File: config.mk
export PLATFORM = asap7
export DESIGN_NAME = sram_arbiter
export DESIGN_NICKNAME = d
export VERILOG_FILES = /design/src/rtl/sram_pkg.sv /design/src/rtl/sram_arb_rr.sv /design/src/rtl/sram_arbiter.sv
export SDC_FILE = /design/constraint.sdc
export NUM_CORES = 1
export LEC_CHECK = 0
export BUFFER_PORTS_ARGS = -buffer_cell BUFx2_ASAP7_75t_R
export CORE_MARGIN = 0.75
export CORE_UTILIZATION = 30
export CORNER = TC
export DETAILED_ROUTE_END_ITERATION = 12
export SLEW_MARGIN = 0
export SYNTH_ARGS = -nofsm -noshare
export SYNTH_HDL_FRONTEND = slang
export SYNTH_SLANG_ARGS = --single-unit
File: constraint.sdc
# times in ps, capacitances in fF
create_clock -name hclk -period 260 [get_ports hclk]
set_input_delay 39 -clock hclk [delete_from_list [all_inputs] [get_ports hclk]]
set_output_delay 39 -clock hclk [all_outputs]
set_load 5 [all_outputs]
File: src/rtl/sram_pkg.sv
// rtl/sram_pkg.sv - shared FSM encodings and requester count for the SRAM arbiter
package sram_pkg;

  typedef enum logic [1:0] {
    IDLE   = 2'd0,
    ACCESS = 2'd1,
    DONE   = 2'd2
  } state_t;

  localparam int NUM_REQ = 2;

endpackage

File: src/rtl/sram_arb_rr.sv
// rtl/sram_arb_rr.sv - two-way winner select; round-robin unless SRAM_ARB_FIXED_PRI_EN
// (fixed priority to requester 0 when SRAM_ARB_FIXED_PRI_EN is defined)
module sram_arb_rr
  import sram_pkg::*;
(
  input  logic               clk_i,
  input  logic               rst_ni,
  input  logic [NUM_REQ-1:0] req_i,
  input  logic               grant_en_i,
  output logic               winner_o
);

`ifdef SRAM_ARB_FIXED_PRI_EN
  assign winner_o = ~req_i[0];
`else
  logic last_q, last_d;

  // On a tie the requester that did not win last time goes next.
  always_comb begin
    if (req_i == 2'b11) winner_o = ~last_q;
    else                winner_o = ~req_i[0];
    last_d = grant_en_i ? winner_o : last_q;
  end

  always_ff @(posedge clk_i or negedge rst_ni) begin
    if (!rst_ni) last_q <= 1'b1;
    else         last_q <= last_d;
  end
`endif

endmodule

File: src/rtl/sram_arbiter.sv
// rtl/sram_arbiter.sv - two-requester SRAM access arbiter with per-op wait states
// Arbitration mode selected by SRAM_ARB_FIXED_PRI_EN (see sram_arb_rr).
module sram_arbiter
  import sram_pkg::*;
#(
  parameter int addr_width = 4,
  parameter int word_width = 8,
  parameter int write_wait = 1,
  parameter int read_wait  = 2
) (
  input  logic                  hclk,
  input  logic                  hresetn,
  input  logic [1:0]            req,
  input  logic [1:0]            we,
  input  logic [addr_width-1:0] addr0,
  input  logic [addr_width-1:0] addr1,
  input  logic [word_width-1:0] wdata0,
  input  logic [word_width-1:0] wdata1,
  output logic [1:0]            gnt,
  output logic [1:0]            done,
  output logic [word_width-1:0] rdata,
  output logic [addr_width-1:0] sram_addr,
  output logic [word_width-1:0] sram_din,
  output logic                  sram_we,
  input  logic [word_width-1:0] sram_dout
);

  localparam logic [3:0] WR_LOAD = 4'(write_wait - 1);
  localparam logic [3:0] RD_LOAD = 4'(read_wait - 1);

  state_t                state_q, state_d;
  logic [3:0]            cnt_q, cnt_d;
  logic [1:0]            gnt_q, gnt_d;
  logic [addr_width-1:0] addr_q, addr_d;
  logic [word_width-1:0] din_q, din_d;
  logic                  we_q, we_d;
  logic [word_width-1:0] rdata_q, rdata_d;
  logic                  winner;
  logic                  grant_en;
  logic                  sel_we;

  assign grant_en = (state_q == IDLE) && (|req);
  assign sel_we   = winner ? we[1] : we[0];

  sram_arb_rr u_arb (
    .clk_i      (hclk),
    .rst_ni     (hresetn),
    .req_i      (req),
    .grant_en_i (grant_en),
    .winner_o   (winner)
  );

  always_ff @(posedge hclk or negedge hresetn) begin
    if (!hresetn) state_q <= IDLE;
    else          state_q <= state_d;
  end

  always_comb begin
    state_d = state_q;
    case (state_q)
      IDLE:    if (|req) state_d = ACCESS;
      ACCESS:  if (cnt_q == 4'd0) state_d = DONE;
      DONE:    state_d = IDLE;
      default: state_d = IDLE;
    endcase
  end

  always_comb begin
    done = (state_q == DONE) ? gnt_q : 2'b00;
  end

  always_comb begin
    cnt_d   = cnt_q;
    gnt_d   = gnt_q;
    addr_d  = addr_q;
    din_d   = din_q;
    we_d    = we_q;
    rdata_d = rdata_q;
    case (state_q)
      IDLE: if (grant_en) begin
        gnt_d  = winner ? 2'b10 : 2'b01;
        addr_d = winner ? addr1 : addr0;
        din_d  = winner ? wdata1 : wdata0;
        we_d   = sel_we;
        cnt_d  = sel_we ? WR_LOAD : RD_LOAD;
      end
      // we_q still tells read from write on the final ACCESS edge.
      ACCESS: begin
        if (cnt_q == 4'd0) begin
          we_d = 1'b0;
          if (!we_q) rdata_d = sram_dout;
        end else begin
          cnt_d = cnt_q - 4'd1;
        end
      end
      DONE:    gnt_d = 2'b00;
      default: ;
    endcase
  end

  always_ff @(posedge hclk or negedge hresetn) begin
    if (!hresetn) begin
      cnt_q   <= '0;
      gnt_q   <= '0;
      addr_q  <= '0;
      din_q   <= '0;
      we_q    <= 1'b0;
      rdata_q <= '0;
    end else begin
      cnt_q   <= cnt_d;
      gnt_q   <= gnt_d;
      addr_q  <= addr_d;
      din_q   <= din_d;
      we_q    <= we_d;
      rdata_q <= rdata_d;
    end
  end

  assign gnt       = gnt_q;
  assign sram_addr = addr_q;
  assign sram_din  = din_q;
  assign sram_we   = we_q;
  assign rdata     = rdata_q;

endmodule

==> results.txt <==
- Min Tclk post-route: 249 ps
- Num ports: 63
* Antenna-violating nets left: 0
* Run status: completed
- Relative slew slack: 0.682
* Die extent in y: 9.83 um
* Synthesized instance count: 132
- In the final layout, the share of cells above drive strength 1 is 0.452.
* Non-Filler Cell Area, Final: 28.9 um^2
- Overall global routing resource usage: 0.0584
* Count of fill cells added during filler insertion: 369
* Total placed instance area: 28.0 um^2
- After detailed routing, the number of vias per cell comes to 5.60.
- In the synthesized netlist the async set-or-reset flop fraction comes to 1.00.
* Startpoint class of the critical path: flip-flop
- Pre-CTS setup slack: 15.1 ps
- WL M2: 175 um
- In this run the number of H-tree levels came out at 2.
* Clock sink count: 30
* Data arrival time at the worst-slack endpoint: 281 ps
* Setup repair after global routing missed its margin: no
- Antenna cell count: 0
- The final-report hold violation count is 0.
- TritonCTS built the clock tree.
- After floorplanning, the core was divided into 30 placement rows.
- Sum of M3 wire segment lengths after detailed routing: 180 um
- First-pass GRT wire length: 717 um
* Post-route core utilization: 0.429
- Of the synthesized area, sequential elements account for 0.547.
* Setup crit end kind: flip-flop
- After detailed routing, the number of remaining DRC violations is 0.
- Worst EP required: 293 ps
* Max incr delay on CP: 85 ps
* Total congestion overflow: 0
- Half-perimeter wire length of the detailed placement result: 345 um
* Netlist Area Pre-Place: 20.8 um^2
* Initial Utilization: 0.309
- Adding up every negative setup slack in the final design gives 0 ps.
- Dominant register cell in the synthesized netlist: DFFASRHQNx1
- Timing would allow up to 4.02 GHz.
* DR vias: 1,624
- Area of combinational cells with multiple inputs: 7.10 um^2
- Entering global routing, the biggest net connects 17 pins.
- Port buffering added 62 buffers.
- Worst Skew: 4.02 ps
* Detailed-routing iteration count for the pre-antenna-repair pass: 2
- The die covers 96.6 um^2.
- Synthesis instantiated 24 different standard cells from the library.
- Tcrit/Tclk final: 0.956
* Area added between synthesis and finish: 38.8%
- Average routed wire per standard cell: 1.51 um
- Kind of path behind the tightest hold check: primary input to asynchronous set/reset pin
- The worst path meets setup with 11.5 ps of slack.
- At the pin with the least slew margin, the transition time is 102 ps.
- The tool flagged a number of max-cap violations equal to 0.
- Initial DRC Count: 35
- Average footprint of a synthesized cell: 0.158 um^2
* Critical-path cell with the highest stage delay: DFFASRHQNx1
* Power density over the cells: 28,600 mW/mm^2
- For this run, the number of Yosys warnings is 1.
- Die X: 9.83 um
* Critical-path maximum fanout: 8
- Counting the buffers created by CTS gives 5.
- Final RePlAce weighted congestion: 0.518
* M4 wirelength from detailed routing: 58 um
* Buffer levels on the longest clock path: 2
* Clock latency on the worst-skew pair: 49 ps
- Post-detailed-routing wire length: 437 um
* Crit path cell chain: OA211x2, INVx2, AO32x1, AO21x1
* Clock slew seen by the registers of the worst setup and hold paths: 28 ps
* Final-stage net count: 267
- VDD sags by at most 5250 uV.
- Family with the most delay on the worst path: compound AO/OA/AOI/OAI gates
- In this run, synthesis produced a sequential element count of 30.
- The count of pins over their slew limit is 0.
- The number of buffers and inverters on the critical path is 1.
- The critical path in this run is classified as flip-flop to flip-flop.
- Summing all flip-flop and latch instances after layout gives 11.4 um^2.
- In this run the standard cell core region covers 67.4 um^2.
* Post-cts repair resize count: 0
* Vias in the first global route: 1,560
- Final Setup Violations: 0
* Cell leakage power: 17.7 nW
* Clk Tree Root Cell: BUFx2
flip-flops by register name, indices dropped and copies added (netlist names):
signal / count
rdata: 8
sram_din: 8
cnt_q: 4
sram_addr: 4
gnt: 2
state_q: 2
sram_we: 1
u_arb.last_q: 1
where the power goes:
part	switching [mW]	internal [mW]	total, mW	leakage (nW)
combinational	0.256	0.201	0.457	11.5
clock	0.0449	0.0521	0.0970	0.955
sequential	0.0406	0.230	0.270	5.20
cell type report:
type / count / area share
timing repair buffer: 68 / 0.176
clock buffer: 8 / 0.0283
inverter: 31 / 0.0495
tap: 60 / 0.0606
multi-input combinational: 63 / 0.246
sequential: 30 / 0.394
tie: 30 / 0.0455
final timing paths:
path | start | endpoint | slack [ps] | depth (start not counted)
min in group hclk | sram_dout[4] | rdata[4]$_DFFE_PN0P_ | 9 | 2
hold / removal | hresetn | rdata[1]$_DFFE_PN0P_ | 6 | 2
hold reg to reg | rdata[5]$_DFFE_PN0P_ | rdata[5]$_DFFE_PN0P_ | 69 | 2
setup / recovery | state_q[0]$_DFFE_PN0P_ | cnt_q[1]$_DFFE_PN0P_ | 11 | 4
setup reg to reg | state_q[0]$_DFFE_PN0P_ | cnt_q[1]$_DFFE_PN0P_ | 11 | 4
max in group asynchronous | hresetn | cnt_q[2]$_DFFE_PN0P_ | 179 | 3
synth_stat cells (2+ instances only):
| cell type | instances | area (um^2) |
|---|---|---|
| OR3x1 | 2 | 0.175 |
| INVx1 | 28 | 1.22 |
| BUFx2 | 3 | 0.219 |
| DFFASRHQNx1 | 30 | 11.4 |
| AO222x2 | 12 | 2.10 |
| INVx2 | 2 | 0.117 |
| BUFx6f | 2 | 0.292 |
| OA21x2 | 10 | 1.02 |
| AND4x1 | 3 | 0.306 |
| OA211x2 | 2 | 0.233 |
| NOR2x1 | 5 | 0.437 |
| NAND2x1 | 13 | 1.14 |
| AND3x1 | 4 | 0.350 |
| AO21x1 | 6 | 0.525 |
cells by family after synthesis:
kind of cell | synth area share
XOR/XNOR | 0.00771
AO/OA/AOI/OAI | 0.205
buffers and inverters | 0.110
AND/OR/NAND/NOR | 0.129
other | 0.00210
flip-flops | 0.547
cell usage in the layout (no fill, tap or decap), drive strengths merged:
| cell | instances |
|---|---|
| OA21 | 10 |
| NAND3 | 1 |
| XNOR2 | 1 |
| INV | 31 |
| AO21 | 6 |
| OA211 | 2 |
| AOI21 | 1 |
| OR5 | 1 |
| AO32 | 1 |
| OAI22 | 1 |
| OR3 | 2 |
| AND4 | 3 |
| AND3 | 4 |
| NOR2 | 5 |
| TIEHI | 30 |
| NAND2 | 13 |
| DFFASRHQN | 30 |
| AO222 | 12 |
| BUF | 76 |
layer usage:
metal	part of all wire	GRT usage
M7	0	0
M6	0	0
M5	0.050	0.0239
M4	0.13	0.0283
M3	0.41	0.104
M2	0.40	0.132
per-stage QoR:
step	power, mW	hold WS [ps]	std cells
6_report	0.824	6.19	290
5_1_grt	0.857	3.12	290
4_1_cts	0.830	5.92	290
3_5_place_dp	0.734	49.6	281
3_3_place_gp	0.731	49.9	281
2_1_floorplan	0.643	12.3	161
what timing repair did:
| item | CTS | global route |
|---|---|---|
| setup buffers | 0 | 0 |
| hold endpoints to repair | 14 | 0 |
| hold buffers | 1 | 0 |
Power figures use the tool's default switching activity.
